## src/rtl/display_pkg.sv

```systemverilog
// Shared types and constants for the seven-segment display blocks.
package display_pkg;

    typedef enum logic [2:0] {
        IDLE,
        SHOW0,
        BLANK0,
        SHOW1,
        BLANK1
    } scan_state_t;

    localparam logic ANODE_ON  = 1'b0;
    localparam logic ANODE_OFF = 1'b1;

    localparam int DEF_REFRESH_CNT = 100000;
    localparam int DEF_BLANK_CNT   = 2000;

    // Counter width able to hold the larger of the two dwell counts.
    function automatic int cnt_width(input int a, input int b);
        return $clog2(((a > b) ? a : b) + 1);
    endfunction

endpackage

```

## src/rtl/scan_timer.sv

```systemverilog
// Dwell counter: counts up from 0 after clear, flags done at the terminal value.
module scan_timer #(
    parameter int W = 8
) (
    input  logic         clk,
    input  logic         arst,
    input  logic         i_clear,
    input  logic [W-1:0] i_terminal,
    output logic         o_done
);

    logic [W-1:0] r_cnt;

    assign o_done = (r_cnt == i_terminal);

    // Holds at terminal so an unexpected extra cycle never wraps the count.
    always_ff @(posedge clk) begin
        if (arst || i_clear) begin
            r_cnt <= '0;
        end else if (!o_done) begin
            r_cnt <= r_cnt + 1'b1;
        end
    end

endmodule

```

## src/rtl/digit_scan_ctrl.sv

```systemverilog
// Two-digit scan controller with dead-time blanking, frame-synchronous
// double-buffered digit updates and optional leading-zero suppression.
//
//   state  | meaning
//   IDLE   | display dark, waiting for en
//   SHOW0  | units anode lit, first cycle is the frame start
//   BLANK0 | both anodes off between units and tens
//   SHOW1  | tens anode lit (unless suppressed leading zero)
//   BLANK1 | both anodes off before the next frame
module digit_scan_ctrl
    import display_pkg::*;
#(
    parameter int REFRESH_CNT = DEF_REFRESH_CNT,
    parameter int BLANK_CNT   = DEF_BLANK_CNT,
    parameter int LZ_SUPPRESS = 1
) (
    input  logic       clk,
    input  logic       arst,
    input  logic       en,
    input  logic [3:0] d_lo,
    input  logic [3:0] d_hi,
    input  logic       load,
    output logic [3:0] digit_out,
    output logic       AN0,
    output logic       AN1,
    output logic       blank,
    output logic       frame_start
);

    localparam int CW = cnt_width(REFRESH_CNT, BLANK_CNT);
    localparam logic [CW-1:0] T_SHOW  = CW'(REFRESH_CNT - 1);
    localparam logic [CW-1:0] T_BLANK = (BLANK_CNT > 0) ? CW'(BLANK_CNT - 1) : '0;

    scan_state_t r_state, w_state_nxt;

    logic [3:0] r_shadow_lo, r_shadow_hi;
    logic [3:0] r_active_lo, r_active_hi;
    logic       r_pending;

    logic [3:0] r_digit;
    logic       r_an0, r_an1, r_blank, r_frame_start;

    logic          w_done;
    logic          w_clear;
    logic [CW-1:0] w_terminal;
    logic          w_boundary;
    logic [3:0]    w_act_lo_nxt, w_act_hi_nxt;
    logic [3:0]    w_digit_nxt;
    logic          w_an0_nxt, w_an1_nxt;

    assign w_terminal = (r_state == BLANK0 || r_state == BLANK1) ? T_BLANK : T_SHOW;
    assign w_clear    = (w_state_nxt != r_state) || (r_state == IDLE);

    scan_timer #(.W(CW)) u_timer (
        .clk        (clk),
        .arst       (arst),
        .i_clear    (w_clear),
        .i_terminal (w_terminal),
        .o_done     (w_done)
    );

    always_comb begin
        w_state_nxt = r_state;
        case (r_state)
            IDLE: begin
                if (en) w_state_nxt = SHOW0;
            end
            SHOW0: begin
                if (!en)        w_state_nxt = IDLE;
                else if (w_done) begin
                    if (BLANK_CNT > 0) w_state_nxt = BLANK0;
                    else               w_state_nxt = SHOW1;
                end
            end
            BLANK0: begin
                if (!en)         w_state_nxt = IDLE;
                else if (w_done) w_state_nxt = SHOW1;
            end
            SHOW1: begin
                if (!en)        w_state_nxt = IDLE;
                else if (w_done) begin
                    if (BLANK_CNT > 0) w_state_nxt = BLANK1;
                    else               w_state_nxt = SHOW0;
                end
            end
            BLANK1: begin
                if (!en)         w_state_nxt = IDLE;
                else if (w_done) w_state_nxt = SHOW0;
            end
            default: w_state_nxt = IDLE;
        endcase
    end

    // The active digits may only move on the cycle that enters SHOW0.
    assign w_boundary = (w_state_nxt == SHOW0) && (r_state != SHOW0);

    always_comb begin
        w_act_lo_nxt = r_active_lo;
        w_act_hi_nxt = r_active_hi;
        if (w_boundary) begin
            if (load) begin
                w_act_lo_nxt = d_lo;
                w_act_hi_nxt = d_hi;
            end else if (r_pending) begin
                w_act_lo_nxt = r_shadow_lo;
                w_act_hi_nxt = r_shadow_hi;
            end
        end
    end

    // Outputs are decoded from the next state so they register alongside it.
    always_comb begin
        w_an0_nxt   = ANODE_OFF;
        w_an1_nxt   = ANODE_OFF;
        w_digit_nxt = r_digit;
        case (w_state_nxt)
            SHOW0: begin
                w_an0_nxt   = ANODE_ON;
                w_digit_nxt = w_act_lo_nxt;
            end
            SHOW1: begin
                w_digit_nxt = w_act_hi_nxt;
                if ((LZ_SUPPRESS != 0) && (w_act_hi_nxt == 4'd0)) w_an1_nxt = ANODE_OFF;
                else                                             w_an1_nxt = ANODE_ON;
            end
            default: ;
        endcase
    end

    always_ff @(posedge clk) begin
        if (arst) begin
            r_state       <= IDLE;
            r_shadow_lo   <= '0;
            r_shadow_hi   <= '0;
            r_active_lo   <= '0;
            r_active_hi   <= '0;
            r_pending     <= 1'b0;
            r_digit       <= '0;
            r_an0         <= ANODE_OFF;
            r_an1         <= ANODE_OFF;
            r_blank       <= 1'b1;
            r_frame_start <= 1'b0;
        end else begin
            r_state       <= w_state_nxt;
            r_active_lo   <= w_act_lo_nxt;
            r_active_hi   <= w_act_hi_nxt;
            r_digit       <= w_digit_nxt;
            r_an0         <= w_an0_nxt;
            r_an1         <= w_an1_nxt;
            r_blank       <= (w_an0_nxt == ANODE_OFF) && (w_an1_nxt == ANODE_OFF);
            r_frame_start <= w_boundary;
            if (load) begin
                r_shadow_lo <= d_lo;
                r_shadow_hi <= d_hi;
            end
            if (w_boundary)  r_pending <= 1'b0;
            else if (load)   r_pending <= 1'b1;
        end
    end

    assign digit_out   = r_digit;
    assign AN0         = r_an0;
    assign AN1         = r_an1;
    assign blank       = r_blank;
    assign frame_start = r_frame_start;

endmodule

```

## config.mk

```make
export PLATFORM = asap7
export DESIGN_NAME = digit_scan_ctrl
export DESIGN_NICKNAME = d
export VERILOG_FILES = /design/src/rtl/display_pkg.sv /design/src/rtl/scan_timer.sv /design/src/rtl/digit_scan_ctrl.sv
export SDC_FILE = /design/constraint.sdc
export NUM_CORES = 1
export LEC_CHECK = 0
export BUFFER_PORTS_ARGS = -buffer_cell BUFx2_ASAP7_75t_R
export CAP_MARGIN = 0
export CELL_PAD_IN_SITES_DETAIL_PLACEMENT = 0
export CELL_PAD_IN_SITES_GLOBAL_PLACEMENT = 1
export CORE_MARGIN = 1
export CORE_UTILIZATION = 43
export CORNER = WC
export DETAILED_ROUTE_END_ITERATION = 16
export GPL_TIMING_DRIVEN = 0
export PLACE_DENSITY_LB_ADDON = 0.1
export SYNTH_ARGS = -nofsm -noshare
export SYNTH_HDL_FRONTEND = slang
export SYNTH_SLANG_ARGS = --single-unit
```

## constraint.sdc

```tcl
# times in ps, capacitances in fF
create_clock -name clk -period 560 [get_ports clk]
set_input_delay 28 -clock clk [delete_from_list [all_inputs] [get_ports clk]]
set_output_delay 28 -clock clk [all_outputs]
set_load 2 [all_outputs]
```

## asap7_excerpts/config.mk

```make
# Excerpt of asap7/config.mk
# A value set with ?= is a default, which the design's own settings replace.
export DONT_USE_CELLS          = *x1p*_ASAP7* *xp*_ASAP7*
export DONT_USE_CELLS          += SDF* ICG*
export PLACE_DENSITY ?= 0.60
export MIN_ROUTING_LAYER       ?= M2
export MIN_CLK_ROUTING_LAYER   ?= M4
export MAX_ROUTING_LAYER       ?= M7
```

## asap7_excerpts/tech.lef

```lef
# Excerpt of asap7/lef/asap7_tech_1x_201209.lef
LAYER M1
  TYPE ROUTING ;
  DIRECTION VERTICAL ;
  PITCH 0.036 ;
  WIDTH 0.018 ;
END M1
LAYER M2
  TYPE ROUTING ;
  DIRECTION HORIZONTAL ;
  WIDTH 0.018 ;
  PITCH 0.045 0.036 ;
END M2
LAYER M3
  TYPE ROUTING ;
  DIRECTION VERTICAL ;
  PITCH 0.036 ;
  WIDTH 0.018 ;
END M3
LAYER M4
  TYPE ROUTING ;
  DIRECTION HORIZONTAL ;
  PITCH 0.048 ;
  WIDTH 0.024 ;
END M4
LAYER M5
  TYPE ROUTING ;
  DIRECTION VERTICAL ;
  PITCH 0.048 ;
  WIDTH 0.024 ;
END M5
LAYER M6
  TYPE ROUTING ;
  DIRECTION HORIZONTAL ;
  PITCH 0.064 ;
  WIDTH 0.032 ;
END M6
LAYER M7
  TYPE ROUTING ;
  DIRECTION VERTICAL ;
  PITCH 0.064 ;
  WIDTH 0.032 ;
  TYPE ROUTING ;
  DIRECTION VERTICAL ;
END M7
# Excerpt of asap7/lef/asap7sc7p5t_28_R_1x_220121a.lef
SITE asap7sc7p5t
  CLASS CORE ;
  SIZE 0.054 BY 0.270 ;
END asap7sc7p5t
```

## asap7_excerpts/setRC.tcl

```tcl
# Excerpt of asap7/setRC.tcl
# Resistance in kohm and capacitance in fF, per um of wire. Final timing uses extracted values instead.
set_layer_rc -layer M2 -resistance 4.62311E-02 -capacitance 1.84542E-01
set_layer_rc -layer M3 -resistance 3.63251E-02 -capacitance 1.53955E-01
set_layer_rc -layer M4 -resistance 2.03083E-02 -capacitance 1.89434E-01
set_layer_rc -layer M5 -resistance 1.93005E-02 -capacitance 1.71593E-01
set_layer_rc -layer M6 -resistance 1.18619E-02 -capacitance 1.76146E-01
set_layer_rc -layer M7 -resistance 1.25311E-02 -capacitance 1.47030E-01
set_wire_rc -signal -resistance 3.23151E-02 -capacitance 1.73323E-01
set_wire_rc -clock -resistance 5.13971E-02 -capacitance 1.44549E-01
```

## asap7_excerpts/cells.lib

```liberty
/* An excerpt, not the whole library; the values are those that the flow read. It holds, for a
   selection of cell families, the type with the most instances after synthesis of run 1. Some cells
   of the worst setup path after layout of run 1 are included. Delay tables are given for some arcs
   of that path, cut to the rows and columns near its slews and loads. Where several tables fit an
   arc's edges, the slowest sets its delay; tables that set no delay on this path are left out. All
   files have the units and conditions of the first. Everything else is left out. */
/* asap7/lib/NLDM/asap7sc7p5t_AO_RVT_SS_nldm_211120.lib.gz */
library (asap7sc7p5t_AO_RVT_SS_nldm_211120) {
  delay_model : table_lookup;
  capacitive_load_unit (1,ff);
  leakage_power_unit : "1pW";
  time_unit : "1ps";
  voltage_unit : "1V";
  nom_temperature : 100;
  nom_voltage : 0.63;
  operating_conditions (PVT_0P63V_100C) {
    process : 1;
    temperature : 100;
    voltage : 0.63;
  }
  lu_table_template (delay_template_7x7_x1) {
    variable_1 : input_net_transition;
    variable_2 : total_output_net_capacitance;
  }
  cell (AO221x2_ASAP7_75t_R) {
    area : 0.16038;
    pin (Y) {
      direction : output;
      function : "(A1 * A2) + (B1 * B2) + (C)";
      max_capacitance : 92.16;
      timing () {
        related_pin : "A1";
        timing_sense : positive_unate;
        timing_type : combinational;
        when : "(A2 * B1 * !B2 * !C)";
        cell_fall (delay_template_7x7_x1) {
          index_1 ("10, 20");
          index_2 ("1.44, 2.88");
          values ( \
            "55.4437, 61.8627", \
            "57.5236, 63.9247" \
          );
        }
      }
    }
    pin (A1) {
      direction : input;
      capacitance : 0.436488;
      rise_capacitance : 0.432313;
      fall_capacitance : 0.436488;
    }
    pin (A2) {
      direction : input;
      capacitance : 0.404571;
      rise_capacitance : 0.403879;
      fall_capacitance : 0.404571;
    }
    pin (B1) {
      direction : input;
      capacitance : 0.483565;
      rise_capacitance : 0.483267;
      fall_capacitance : 0.483565;
    }
    pin (B2) {
      direction : input;
      capacitance : 0.450588;
      rise_capacitance : 0.450588;
      fall_capacitance : 0.446798;
    }
    pin (C) {
      direction : input;
      capacitance : 0.447812;
      rise_capacitance : 0.443898;
      fall_capacitance : 0.447812;
    }
  }
}
/* asap7/lib/NLDM/asap7sc7p5t_INVBUF_RVT_SS_nldm_220122.lib.gz */
library (asap7sc7p5t_INVBUF_RVT_SS_nldm_211120) {
  cell (INVx1_ASAP7_75t_R) {
    area : 0.04374;
    leakage_power () {
      value : 707.158;
    }
    pin (Y) {
      direction : output;
      function : "!A";
      max_capacitance : 46.08;
    }
    pin (A) {
      direction : input;
      capacitance : 0.578766;
      rise_capacitance : 0.578766;
      fall_capacitance : 0.578112;
    }
  }
}
/* asap7/lib/NLDM/asap7sc7p5t_OA_RVT_SS_nldm_211120.lib.gz */
library (asap7sc7p5t_OA_RVT_SS_nldm_211120) {
  lu_table_template (delay_template_7x7_x1) {
    variable_1 : input_net_transition;
    variable_2 : total_output_net_capacitance;
  }
  cell (OA211x2_ASAP7_75t_R) {
    area : 0.11664;
    pin (Y) {
      direction : output;
      function : "(A1 * B * C) + (A2 * B * C)";
      max_capacitance : 92.16;
      timing () {
        related_pin : "B";
        timing_sense : positive_unate;
        timing_type : combinational;
        when : "(A1 * A2 * C)";
        cell_fall (delay_template_7x7_x1) {
          index_1 ("10, 20, 40");
          index_2 ("1.44, 2.88");
          values ( \
            "54.3689, 60.5942", \
            "57.5715, 63.7942", \
            "64.5959, 70.8144" \
          );
        }
      }
    }
    pin (A1) {
      direction : input;
      capacitance : 0.452518;
      rise_capacitance : 0.450054;
      fall_capacitance : 0.452518;
    }
    pin (A2) {
      direction : input;
      capacitance : 0.481403;
      rise_capacitance : 0.481403;
      fall_capacitance : 0.480953;
    }
    pin (B) {
      direction : input;
      capacitance : 0.364942;
      rise_capacitance : 0.364942;
      fall_capacitance : 0.359935;
    }
    pin (C) {
      direction : input;
      capacitance : 0.375156;
      rise_capacitance : 0.375156;
      fall_capacitance : 0.368269;
    }
  }
}
/* asap7/lib/NLDM/asap7sc7p5t_SEQ_RVT_SS_nldm_220123.lib */
library (asap7sc7p5t_SEQ_RVT_SS_nldm_220123) {
  lu_table_template (delay_template_7x7) {
    variable_1 : input_net_transition;
    variable_2 : total_output_net_capacitance;
  }
  cell (DFFHQNx1_ASAP7_75t_R) {
    area : 0.2916;
    leakage_power () {
      value : 3148.24;
    }
    pin (QN) {
      direction : output;
      function : "IQN";
      max_capacitance : 46.08;
      timing () {
        related_pin : "CLK";
        timing_sense : non_unate;
        timing_type : rising_edge;
        cell_fall (delay_template_7x7) {
          index_1 ("20, 40, 80");
          index_2 ("1.44, 2.88");
          values ( \
            "82.6789, 95.7604", \
            "89.5065, 102.591", \
            "100.137, 113.216" \
          );
        }
      }
    }
    pin (CLK) {
      direction : input;
      capacitance : 0.446638;
      rise_capacitance : 0.446567;
      fall_capacitance : 0.446638;
    }
    pin (D) {
      direction : input;
      capacitance : 0.524726;
      rise_capacitance : 0.524726;
      fall_capacitance : 0.518657;
    }
    ff (IQN,IQNN) {
      clocked_on : "CLK";
      next_state : "!D";
    }
  }
}
/* asap7/lib/NLDM/asap7sc7p5t_SIMPLE_RVT_SS_nldm_211120.lib.gz */
library (asap7sc7p5t_SIMPLE_RVT_SS_nldm_211120) {
  lu_table_template (delay_template_7x7_x1) {
    variable_1 : input_net_transition;
    variable_2 : total_output_net_capacitance;
  }
  cell (AND2x2_ASAP7_75t_R) {
    area : 0.08748;
    leakage_power () {
      value : 2258.46;
    }
    pin (Y) {
      direction : output;
      function : "(A * B)";
      max_capacitance : 92.16;
    }
    pin (A) {
      direction : input;
      capacitance : 0.447496;
      rise_capacitance : 0.447496;
      fall_capacitance : 0.437154;
    }
    pin (B) {
      direction : input;
      capacitance : 0.490388;
      rise_capacitance : 0.489888;
      fall_capacitance : 0.490388;
    }
  }
  cell (NAND2x1_ASAP7_75t_R) {
    area : 0.08748;
    leakage_power () {
      value : 1019.9;
    }
    pin (Y) {
      direction : output;
      function : "(!A) + (!B)";
      max_capacitance : 46.08;
    }
    pin (A) {
      direction : input;
      capacitance : 0.924899;
      rise_capacitance : 0.924899;
      fall_capacitance : 0.89242;
    }
    pin (B) {
      direction : input;
      capacitance : 0.924444;
      rise_capacitance : 0.924352;
      fall_capacitance : 0.924444;
    }
  }
  cell (OR4x1_ASAP7_75t_R) {
    area : 0.10206;
    pin (Y) {
      direction : output;
      function : "(A) + (B) + (C) + (D)";
      max_capacitance : 46.08;
      timing () {
        related_pin : "B";
        timing_sense : positive_unate;
        timing_type : combinational;
        cell_fall (delay_template_7x7_x1) {
          index_1 ("10, 20, 40, 80, 160");
          index_2 ("0.72, 1.44, 2.88, 5.76");
          values ( \
            "54.46, 60.7786, 70.8689, 87.5914", \
            "56.2461, 62.5703, 72.6589, 89.3761", \
            "60.2463, 66.5584, 76.6712, 93.4106", \
            "68.0551, 74.5163, 84.7357, 101.497", \
            "79.5323, 86.1476, 96.8014, 114.194" \
          );
        }
      }
    }
    pin (A) {
      direction : input;
      capacitance : 0.553988;
      rise_capacitance : 0.553988;
      fall_capacitance : 0.55117;
    }
    pin (B) {
      direction : input;
      capacitance : 0.50988;
      rise_capacitance : 0.503481;
      fall_capacitance : 0.50988;
    }
    pin (C) {
      direction : input;
      capacitance : 0.505853;
      rise_capacitance : 0.497947;
      fall_capacitance : 0.505853;
    }
    pin (D) {
      direction : input;
      capacitance : 0.524946;
      rise_capacitance : 0.515291;
      fall_capacitance : 0.524946;
    }
  }
}
```

# [The excerpt's cells in the synthesized netlist of run 1]
[synth_cells_by_type] lib_cell="DFFHQNx1" count=45 total_area_um2=13.122
[synth_cells_by_type] lib_cell="NAND2x1" count=22 total_area_um2=1.925
[synth_cells_by_type] lib_cell="INVx1" count=21 total_area_um2=0.919
[synth_cells_by_type] lib_cell="AND2x2" count=18 total_area_um2=1.575
[synth_cells_by_type] lib_cell="OA211x2" count=8 total_area_um2=0.933
[synth_cells_by_type] lib_cell="OR4x1" count=3 total_area_um2=0.306
[synth_cells_by_type] lib_cell="AO221x2" count=2 total_area_um2=0.321
[synth_cells_by_type] lib_cell="other types (29)" count=127 total_area_um2=14.420
[synth_cells_by_type] lib_cell="all cells" count=246 total_area_um2=33.519

# [Slew, load and delay along the final worst setup path of run 1]
# Loads are pin plus wire capacitance. Wire resistance can move a delay away from a plain table lookup.
[layout_path_start] path_kind="register to register" launch_clk_at_ps=82.0
[layout_arcs] lib_cell="DFFHQNx1" pins="CLK to QN" edges="rise to fall" input_wire_delay_ps=0.0 input_transition_ps=60.5 fanout=3 output_load_fF=1.93 cell_delay_ps=99.3 t_out_ps=181.3
[layout_arcs] lib_cell="OR4x1" pins="B to Y" edges="fall to fall" input_wire_delay_ps=0.2 input_transition_ps=46.1 fanout=1 output_load_fF=0.74 cell_delay_ps=61.6 t_out_ps=243.1
[layout_arcs] lib_cell="OR4x1" pins="A to Y" edges="fall to fall" input_wire_delay_ps=0.1 input_transition_ps=22.4 fanout=2 output_load_fF=1.46 cell_delay_ps=59.3 t_out_ps=302.5
[layout_arcs] lib_cell="OR4x1" pins="B to Y" edges="fall to fall" input_wire_delay_ps=0.2 input_transition_ps=30.3 fanout=5 output_load_fF=4.42 cell_delay_ps=83.4 t_out_ps=386.1
[layout_arcs] lib_cell="OR3x1" pins="C to Y" edges="fall to fall" input_wire_delay_ps=0.5 input_transition_ps=62.4 fanout=1 output_load_fF=0.47 cell_delay_ps=51.3 t_out_ps=437.9
[layout_arcs] lib_cell="OA211x2" pins="B to Y" edges="fall to fall" input_wire_delay_ps=0.0 input_transition_ps=17.5 fanout=3 output_load_fF=2.22 cell_delay_ps=60.1 t_out_ps=498.0
[layout_arcs] lib_cell="OA211x2" pins="B to Y" edges="fall to fall" input_wire_delay_ps=0.2 input_transition_ps=28.4 fanout=2 output_load_fF=1.99 cell_delay_ps=62.9 t_out_ps=561.1
[layout_arcs] lib_cell="BUFx6f" pins="A to Y" edges="fall to fall" input_wire_delay_ps=0.1 input_transition_ps=27.1 fanout=3 output_load_fF=3.91 cell_delay_ps=32.3 t_out_ps=593.4
[layout_arcs] lib_cell="AO221x2" pins="A1 to Y" edges="fall to fall" input_wire_delay_ps=0.7 input_transition_ps=14.6 fanout=1 output_load_fF=0.57 cell_delay_ps=52.5 t_out_ps=646.7
[layout_path_end] arrival_time_ps=646.7 required_ps=642.6 path_slack_ps=-4.1

==> results of run 1 <==
[cell usage after synthesis (all sizes together)]
cell type / number
INV: 21
OR3: 12
BUF: 15
OR4: 3
OAI21: 9
NOR3: 2
OA22: 3
OR5: 3
DFFHQN: 45
NAND2: 24
AOI21: 6
XOR2: 8
AND3: 14
AO22: 1
AO21: 8
NOR2: 11
AND2: 19
AOI211: 3
OR2: 7
AOI22: 3
AO221: 2
AO211: 4
AO31: 1
AND4: 4
OA21: 9
OA31: 1
OA211: 8
[sequential cells by signal, summed over array words and instances, names as in the netlist]
| signal | cells |
|---|---|
| AN1 | 1 |
| r_shadow_lo | 4 |
| r_active_lo | 4 |
| frame_start | 1 |
| digit_out | 4 |
| blank | 1 |
| AN0 | 1 |
| r_pending | 1 |
| r_state | 3 |
| u_timer.r_cnt | 17 |
| r_shadow_hi | 4 |
| r_active_hi | 4 |
[tightest hold or removal path, delay by kind of cell]
kind	cells	cell delay (ps)
AND/OR/NAND/NOR	1	32
buffers and inverters	3	58
[kinds of logic (layout without fill, tap and decap cells)]
kind of cell,Yosys count,after routing,share of synthesized area (%)
compound gates,58,59,22.5
xor+xnor,8,8,3.83
buf+inv,36,101,6.96
flops,45,45,39.1
simple gates,99,99,27.5
[stage by stage]
step	setup TNS, ps	instance area (um2)	total power, mW	hold slack [ps]
6_report	-8.60	40.4	0.134	1.11
5_1_grt	-88.0	40.4	0.138	0.0516
2_1_floorplan	-31.7	33.5	0.0960	30.9
4_1_cts	-12.3	39.6	0.135	1.47
3_3_place_gp	-274	36.6	0.0996	57.5
3_5_place_dp	-276	36.6	0.0996	57.2
[final timing paths]
kind | start | end | slack [ps]
max | u_timer.r_cnt[1] | digit_out[3] | -4
min | arst | r_state[0] | 1
min reg2reg | r_active_lo[0] | r_active_lo[0] | 93
max reg2reg | u_timer.r_cnt[1] | digit_out[3] | -4
[repair_timing]
item,in CTS,in global routing
setup endpoints to repair,13,15
setup buffers,17,9
hold endpoints to repair,13,1
pin swaps,14,8
hold buffers,13,1
cloned,0,1
resized for setup,0,1
[power by group through the flow]
stage	combinational (mW)	sequential [mW]	clock, mW
floorplan	0.0145	0.0814	0
global placement	0.0180	0.0816	0
global route	0.0211	0.0786	0.0385
CTS	0.0196	0.0785	0.0367
finish	0.0199	0.0784	0.0357
detailed placement	0.0180	0.0816	0
[area by class of cell]
| class | count | area, um2 |
|---|---|---|
| tap | 64 | 1.87 |
| clock buffer | 7 | 0.554 |
| fill | 429 | 35.6 |
| clock inverter | 1 | 0.0729 |
| buffer | 15 | 1.41 |
| sequential | 45 | 13.1 |
| multi-input combinational | 166 | 18.2 |
| timing repair buffer | 57 | 4.32 |
| inverter | 21 | 0.919 |
[routing by layer]
layer  GRT usage [%]  vias up
M7                 0        -
M6                 0        0
M5              2.02        0
M4              1.98       16
M3              11.8       70
M2              17.3     1231
M1                 -      970
==> impl_metrics.yaml, run 1 <==
run_status:
  status: "finished with violations"
  violations: "setup timing"
detailed_routing:
  wl_m3_um: 260
  drtIter0Drc: 38
  vias: 2287
  wl_per_cell_um: 1.58
  highest_layer: "M5"
  wl_m2_um: 284
  routed_wl_um: 595
  drc: 0
  viasPerCell: 6.08
  m4WireLength_um: 37
  ant_nets: 0
  drt_pass1_iterations: 4
synth:
  syn_inst: 246
  ys_seq_area_share_pct: 39.1
  netlist_top_cells_area: "DFFHQNx1 (39%), NAND2x1 (5.7%), AND2x2 (4.7%), XOR2x2 (3.8%), AND3x1 (3.7%)"
  synth_top_area_share_pct: 39.1
  ys_seq_elements: 45
  netlist_area_um2: 33.5
  syn-num-nets: 258
  syn_avg_cell_area_um2: 0.136
  yosysTopAreaCell: "DFFHQNx1"
  synth_cell_types: 36
  yosysWarnings: 1
global_route:
  track_usage_pct: 6.74
  grt_pass1_wl_um: 990
  overflow: 0
  grt_max_degree: 14
  grt_pass1_vias: 2179
layout:
  drive_above_1_share_pct: 47.8
  mostFrequentLayoutCells: "BUFx2 (71), DFFHQNx1 (45), NAND2x1 (22)"
  antenna_cells: 0
  instances_no_fill: 376
  layout_commonest_cell: "BUFx2"
  finalCoreUtilization_pct: 53.2
  synthToLayoutAreaGrowth_pct: 20.7
  finalNetCount: 323
sta:
  fin_crit_sh_pct: 101
  finalCriticalPeriod_ps: 564
  final-setup-viol-count: 3
  worst_slack_ps: -4.09
  rsz0062_at_grt: "yes"
  hold_viol: 0
  fmax_ghz: 1.77
  finClkSkew_ps: 9.91
  finalMaxSlewViolations: 0
  relSlewSlack_pct: 66.9
  tightest_slew_ps: 106
critical_path:
  path_buf_inv: 1
  critPathKind: "flop to flop"
  critPathLaunchType: "flop"
  critical_path.top_delay_family: "simple AND/OR/NAND/NOR gates"
  cp-end-kind: "flop"
  path_max_fanout: 5
  crit_chain: "OR4x1, OR4x1, OR4x1, OR3x1, OA211x2, OA211x2, BUFx6f, AO221x2"
  path_depth: 8
  worst-r2r-cell-count: 8
  max_stage_delay_ps: 99
  cp.required_ps: 643
  critical_path.slowest_cell: "DFFHQNx1"
  critPathArrivalTime_ps: 647
  crit_path_frequent_cell: "OR4x1"
pwr:
  p_leak_nw: 507
  peakVddDrop_v: 0.000876
  pwr-share-clk_pct: 26.6
  comb_power_share_pct: 14.8
  p_sw_mw: 0.0351
  p_int_mw: 0.0984
  pwr-share-seq_pct: 58.5
  sw_frac_of_total_pct: 26.2
  powerDensity_nw_per_um2: 3310
die:
  design.core.area_um2: 76.0
  die_x_um: 10.8
  rows: 32
  dieArea_um2: 117
  initial_core_util_pct: 44.1
  io_pins: 20
  die_y_um: 10.8
clocking:
  cts-root-buf: "BUFx2"
  htree_num_levels: 2
  tritoncts: "built"
  cts.path.max_buffers: 2
  clkLatencyLatePin_ps: 84
  cts_buffers: 5
  path_clk_slew_ps: 66
  cts_sinks: 45
worst_hold_path:
  min_path_type: "input port to flop"
  hold_depth: 4
placed_design:
  dp.cells: 327
  dp_hpwl_um: 404
  pre_cts_ws_ps: -47.0
  gp_congestion: 0.517
  numPortBuffers: 17
job:
  drv_cap: 0
No activity file was read; power rests on OpenSTA's default activity.
==> run 2: changes to the inputs <==
--- a/config.mk
+++ b/config.mk
@@ -14,7 +14,7 @@
 export CORNER = WC
 export DETAILED_ROUTE_END_ITERATION = 16
 export GPL_TIMING_DRIVEN = 0
-export PLACE_DENSITY_LB_ADDON = 0.1
+export PLACE_DENSITY = 0.81
 export SYNTH_ARGS = -nofsm -noshare
 export SYNTH_HDL_FRONTEND = slang
 export SYNTH_SLANG_ARGS = --single-unit
==> run 2 against run 1 <==
The run still ends with setup timing unresolved. Global-route usage fell by 0.45 points. Sequential share of layout area grew 0.14 points. Flip-flop and latch count unchanged. Critical path type unchanged. Critical endpoint is now digit_out[0]. Largest power group unchanged. Highest routed layer unchanged.
==> impl_metrics.yaml, run 2 (synthesis gave the netlist of run 1 again) <==
layout:
  largest-register: "u_timer.r_cnt"
  synthToLayoutAreaGrowth_pct: 20.1
  instances_no_fill: 373
  drive_above_1_share_pct: 47.2
  largest_reg_flops: 17
  layout_commonest_cell: "BUFx2"
  antenna_cells: 0
  mostFrequentLayoutCells: "BUFx2 (67), DFFHQNx1 (45), NAND2x1 (22)"
  finalNetCount: 321
clocking:
  cts_buffers: 5
  cts.path.max_buffers: 2
  clkLatencyLatePin_ps: 83
  htree_num_levels: 2
  cts-root-buf: "BUFx2"
  cts_sinks: 45
  path_clk_slew_ps: 64
  tritoncts: "built"
  cts_resized: 0
sta:
  relSlewSlack_pct: 67.9
  hold_viol: 0
  worst_slack_ps: -5.36
  fin_crit_sh_pct: 101
  finalMaxSlewViolations: 0
  finalCriticalPeriod_ps: 565
  finClkSkew_ps: 9.59
  tightest_slew_ps: 103
  fmax_ghz: 1.77
  final-setup-viol-count: 3
  rsz0062_at_grt: "yes"
  finalSetupTns_ps: -9.64
pwr:
  powerDensity_nw_per_um2: 3360
  peakVddDrop_v: 0.00105
  total_power_mw: 0.135
  p_leak_nw: 503
placed_design:
  dp_hpwl_um: 399
  numPortBuffers: 17
  dp.cells: 327
  gp_congestion: 0.521
detailed_routing:
  wl_m2_um: 243
  viasPerCell: 6.12
  drtIter0Drc: 35
  drc: 0
  vias: 2282
  m4WireLength_um: 36
  drt_pass1_iterations: 3
  routed_wl_um: 556
  wl_m3_um: 259
  ant_nets: 0
  wl_per_cell_um: 1.49
critical_path:
  critPathCapture: "digit_out[0]"
  crit_start: "u_timer.r_cnt[1]"
  cp.required_ps: 622
  cp-end-kind: "flop"
  timing.rr.start: "u_timer.r_cnt[1]"
  critPathArrivalTime_ps: 627
  critPathLaunchType: "flop"
  rrSetupSlack_ps: -5
  path_max_fanout: 5
  reg2reg_to: "digit_out[0]"
  critPathKind: "flop to flop"
  worst-r2r-cell-count: 8
die:
  design.core.area_um2: 76.0
  initial_core_util_pct: 44.1
  rows: 32
  dieArea_um2: 117
  die_x_um: 10.8
  io_pins: 20
  die_y_um: 10.8
global_route:
  track_usage_pct: 6.28
  grt_pass1_wl_um: 926
  overflow: 0
  grt_pass1_vias: 2095
  grt_max_degree: 14
job:
  drv_cap: 0
worst_hold_path:
  min_path_type: "input port to flop"
run_status:
  status: "finished with violations"
  violations: "setup timing"
-- run 2: worst min-delay path by stage --
| stage | from | to | cells after the start |
|---|---|---|---|
| after CTS | arst | r_state[0] | 4 |
| after global routing | load | r_shadow_lo[0] | 3 |
| after floorplan | en | r_state[2] | 1 |
| after global placement | arst | r_active_lo[1] | 2 |
| after detailed placement | arst | r_active_lo[1] | 2 |
| final | load | r_shadow_lo[0] | 3 |
-- run 2: final cells by class --
| cell class | instances | area [um2] |
|---|---|---|
| plain buffers | 15 | 1.41 |
| clock buffers | 6 | 0.569 |
| clock inverters | 1 | 0.0729 |
| fillers | 410 | 35.8 |
| inverters | 21 | 0.919 |
| multi-input cells | 166 | 18.2 |
| flip-flops and latches | 45 | 13.1 |
| well taps | 64 | 1.87 |
| repair buffers | 55 | 4.13 |
-- run 2: report_power, final --
part | switching, mW | internal [mW]
logic | 0.00974 | 0.00958
clock network | 0.0234 | 0.0137
registers | 0.00120 | 0.0771
total | 0.0343 | 0.100
-- run 2: routing by layer --
layer / GRT usage, % / share of wire, % / up-vias
M1: - / - / 965
M2: 14.8 / 44 / 1217
M3: 11.9 / 47 / 84
M4: 1.88 / 6.5 / 16
M5: 2.06 / 2.9 / 0
M6: 0 / 0 / 0
M7: 0 / 0 / -
-- run 2: worst max-delay path, stage by stage (launching register included) --
cell and delay, ps:
DFFHQNx1 102, OR4x1 62, OR4x1 58, OR4x1 83, OR3x1 53, OA211x2 61
OA211x2 63, AO22x2 44, AOI211x1 21
-- run 2: what timing repair did --
action | in CTS | in global routing
gates cloned | 1 | 0
setup endpoints to repair | 13 | 14
setup buffers | 18 | 6
hold buffers | 13 | 1
pin swaps | 10 | 11
endpoints found under the hold margin | 13 | 1
-- run 2: through the flow --
step                setup WS [ps]  area, um2  utilization [%]  hold WS (ps)
floorplan                   -16.8       33.5                -          30.9
global placement            -40.2       36.6             48.2          57.7
detailed placement          -41.6       36.6             48.2          57.8
CTS                         -13.4       39.8             52.3         0.590
global route                -23.2       40.3             53.0        0.0915
finish                      -5.36       40.3             53.0          1.44
==> run 3: changes to the inputs <==
--- a/config.mk
+++ b/config.mk
@@ -5,6 +5,7 @@
 export SDC_FILE = /design/constraint.sdc
 export NUM_CORES = 1
 export LEC_CHECK = 0
+export ABC_AREA = 1
 export BUFFER_PORTS_ARGS = -buffer_cell BUFx2_ASAP7_75t_R
 export CAP_MARGIN = 0
 export CELL_PAD_IN_SITES_DETAIL_PLACEMENT = 0
==> run 3 against run 2 <==
The run still ends with setup timing unresolved. Design area is 14% higher. Critical endpoint unchanged. Power is 5.3% higher. Die area is 10% higher. Largest cell class unchanged. Via count is 9.2% higher. Sequential power is 0.5% higher. First-iteration DRC count is 26% lower.
==> impl_metrics.yaml, run 3 <==
critical_path:
  critPathKind: "flop to flop"
  critPathLaunchType: "flop"
  rrSetupSlack_ps: -4
  path_max_fanout: 5
  reg2reg_to: "digit_out[0]"
  cp-end-kind: "flop"
  cp.required_ps: 619
  worst-r2r-cell-count: 16
  critPathArrivalTime_ps: 623
  timing.rr.start: "r_state[1]"
pwr:
  peakVddDrop_v: 0.00106
  powerDensity_nw_per_um2: 3090
  p_leak_nw: 577
global_route:
  grt_max_degree: 14
  overflow: 0
  grt_pass1_wl_um: 1010
  grt_pass1_vias: 2488
  track_usage_pct: 6.09
sta:
  fmax_ghz: 1.77
  finClkSkew_ps: 9.01
  relSlewSlack_pct: 66.8
  rsz0062_at_grt: "yes"
  tightest_slew_ps: 106
  finalCriticalPeriod_ps: 564
  worst_slack_ps: -3.97
  fin_crit_sh_pct: 101
  finalMaxSlewViolations: 0
  final-setup-viol-count: 2
  hold_viol: 0
placed_design:
  dp_hpwl_um: 424
  gp_congestion: 0.535
  place_area_um2: 41.0
  numPortBuffers: 18
  pre_cts_ws_ps: -69.0
synth:
  synth-main-ff-cell: "DFFHQNx1"
  syn_avg_cell_area_um2: 0.125
  ys_seq_area_share_pct: 34.9
  synth-adder-area-share_pct: 0
  syn-num-nets: 314
  synth_compound_area_share_pct: 18.0
  synth_most_common_cell: "DFFHQNx1"
  synth_cell_types: 30
  netlist_area_um2: 37.6
  synth_commonest_cells: "DFFHQNx1 (45), INVx1 (39), NAND2x1 (34)"
  async_flop_share_pct: 0
  ys_seq_elements: 45
  synth-xor-area-share_pct: 6.43
  synth_top_area_share_pct: 34.9
  synth_comb_area_leader: "simple AND/OR/NAND/NOR gates"
  syn_inst: 302
  netlist_top_cells_area: "DFFHQNx1 (35%), NAND2x1 (7.9%), NOR2x1 (7.7%), AOI21x1 (5.9%), OAI21x1 (5.9%)"
  yosysTopAreaCell: "DFFHQNx1"
  synth-simple-area-share_pct: 32.3
  yosysWarnings: 1
layout:
  synthToLayoutAreaGrowth_pct: 22.4
  fillCellCount: 476
  largest_reg_flops: 17
  antenna_cells: 0
  multiInputGateArea_um2: 21.5
  drive_above_1_share_pct: 42.4
  finalNetCount: 393
  largest-register: "u_timer.r_cnt"
  final_area_um2: 46.1
  seqCellArea_um2: 13.1
  layout_commonest_cell: "BUFx2"
  mostFrequentLayoutCells: "BUFx2 (77), DFFHQNx1 (45), INVx1 (37)"
clocking:
  tritoncts: "built"
  cts-root-buf: "BUFx2"
  clkLatencyLatePin_ps: 83
  path_clk_slew_ps: 64
  cts_sinks: 45
  cts_buffers: 5
  htree_num_levels: 2
  cts.path.max_buffers: 2
die:
  rows: 34
  die_y_um: 11.4
  die_x_um: 11.4
  io_pins: 20
  dieArea_um2: 129
  initial_core_util_pct: 44.2
  design.core.area_um2: 85.3
detailed_routing:
  drtIter0Drc: 26
  vias: 2492
  ant_nets: 0
  m4WireLength_um: 31
  drt_pass1_iterations: 3
  drc: 0
  routed_wl_um: 599
  wl_m2_um: 266
  viasPerCell: 5.54
  wl_m3_um: 282
  wl_per_cell_um: 1.33
worst_hold_path:
  hold_depth: 5
  whs_endpoint: "digit_out[3]"
  min_path_type: "input port to flop"
  min_from: "arst"
job:
  drv_cap: 0
run_status:
  status: "finished with violations"
  violations: "setup timing"
[run 3: timing repair]
action,in CTS,in global routing
gates cloned,1,0
hold buffers,18,1
resized for setup,8,6
pin swaps,13,19
endpoints found under the hold margin,13,1
setup buffers,25,10
endpoints found under the setup margin,32,25
[run 3: stage by stage]
| stage | utilization (%) | hold WS (ps) | TNS (ps) | cells | power [mW] |
|---|---|---|---|---|---|
| global placement | 48.0 | 69.9 | -1287 | 388 | 0.105 |
| floorplan | - | 42.7 | -309 | 302 | 0.101 |
| CTS | 52.9 | 1.91 | -0.115 | 439 | 0.142 |
| global route | 54.0 | 7.33 | -264 | 450 | 0.147 |
| detailed placement | 48.0 | 69.9 | -1325 | 388 | 0.105 |
| finish | 54.0 | 11.2 | -7.65 | 450 | 0.142 |
[run 3: layer usage]
| metal | part of all wire [%] | vias to the layer above | GRT usage (%) |
|---|---|---|---|
| M4 | 5.2 | 20 | 1.76 |
| M7 | 0 | - | 0 |
| M1 | - | 1092 | - |
| M3 | 47 | 62 | 12.2 |
| M5 | 3.0 | 0 | 2.09 |
| M2 | 44 | 1318 | 13.6 |
| M6 | 0 | 0 | 0 |
[run 3: kinds of logic after synthesis]
group,count (synthesis)
buffers and inverters,54
AND/OR/NAND/NOR,125
AO/OA/AOI/OAI,63
XOR/XNOR,15
flip-flops,45
[run 3: cell type report]
type / instances / area share, %
multi-input cells: 203 / 46.8
clock buffers: 7 / 1.20
repair buffers: 73 / 12.1
flip-flops and latches: 45 / 28.5
clock inverters: 1 / 0.158
plain buffers: 12 / 2.94
well taps: 68 / 4.30
inverters: 41 / 4.05
[run 3: power by group]
| part | leakage, nW | internal (mW) | total, mW | switching (mW) |
|---|---|---|---|---|
| Clock | 8.60 | 0.0117 | 0.0351 | 0.0234 |
| Sequential | 120 | 0.0774 | 0.0788 | 0.00121 |
| Combinational | 449 | 0.0138 | 0.0285 | 0.0142 |
| Total | 577 | 0.103 | 0.142 | 0.0389 |
[run 3: critical path, stage by stage (launching register included)]
cell and delay, ps:
DFFHQNx1 94, BUFx6f 36, AOI21x1 24, INVx2 21, NAND2x2 22, AOI21x1 21, BUFx2 35, OAI21x1 21
OAI21x1 22, AOI21x1 42, BUFx6f 41, NAND3x2 22, BUFx6f 38, OAI21x1 29, BUFx3 35, AOI21x1 15
AOI21x1 20
[run 3: worst max path at each step]
stage	start	end	slack [ps]	cells past startpoint
floorplan	r_state[0]	u_timer.r_cnt[11]	-28	14
global placement	u_timer.r_cnt[4]	u_timer.r_cnt[12]	-67	13
detailed placement	u_timer.r_cnt[4]	u_timer.r_cnt[14]	-69	13
CTS	r_state[1]	AN1	-0.06	16
global route	r_state[0]	blank	-22	16
finish	r_state[1]	digit_out[0]	-4	16
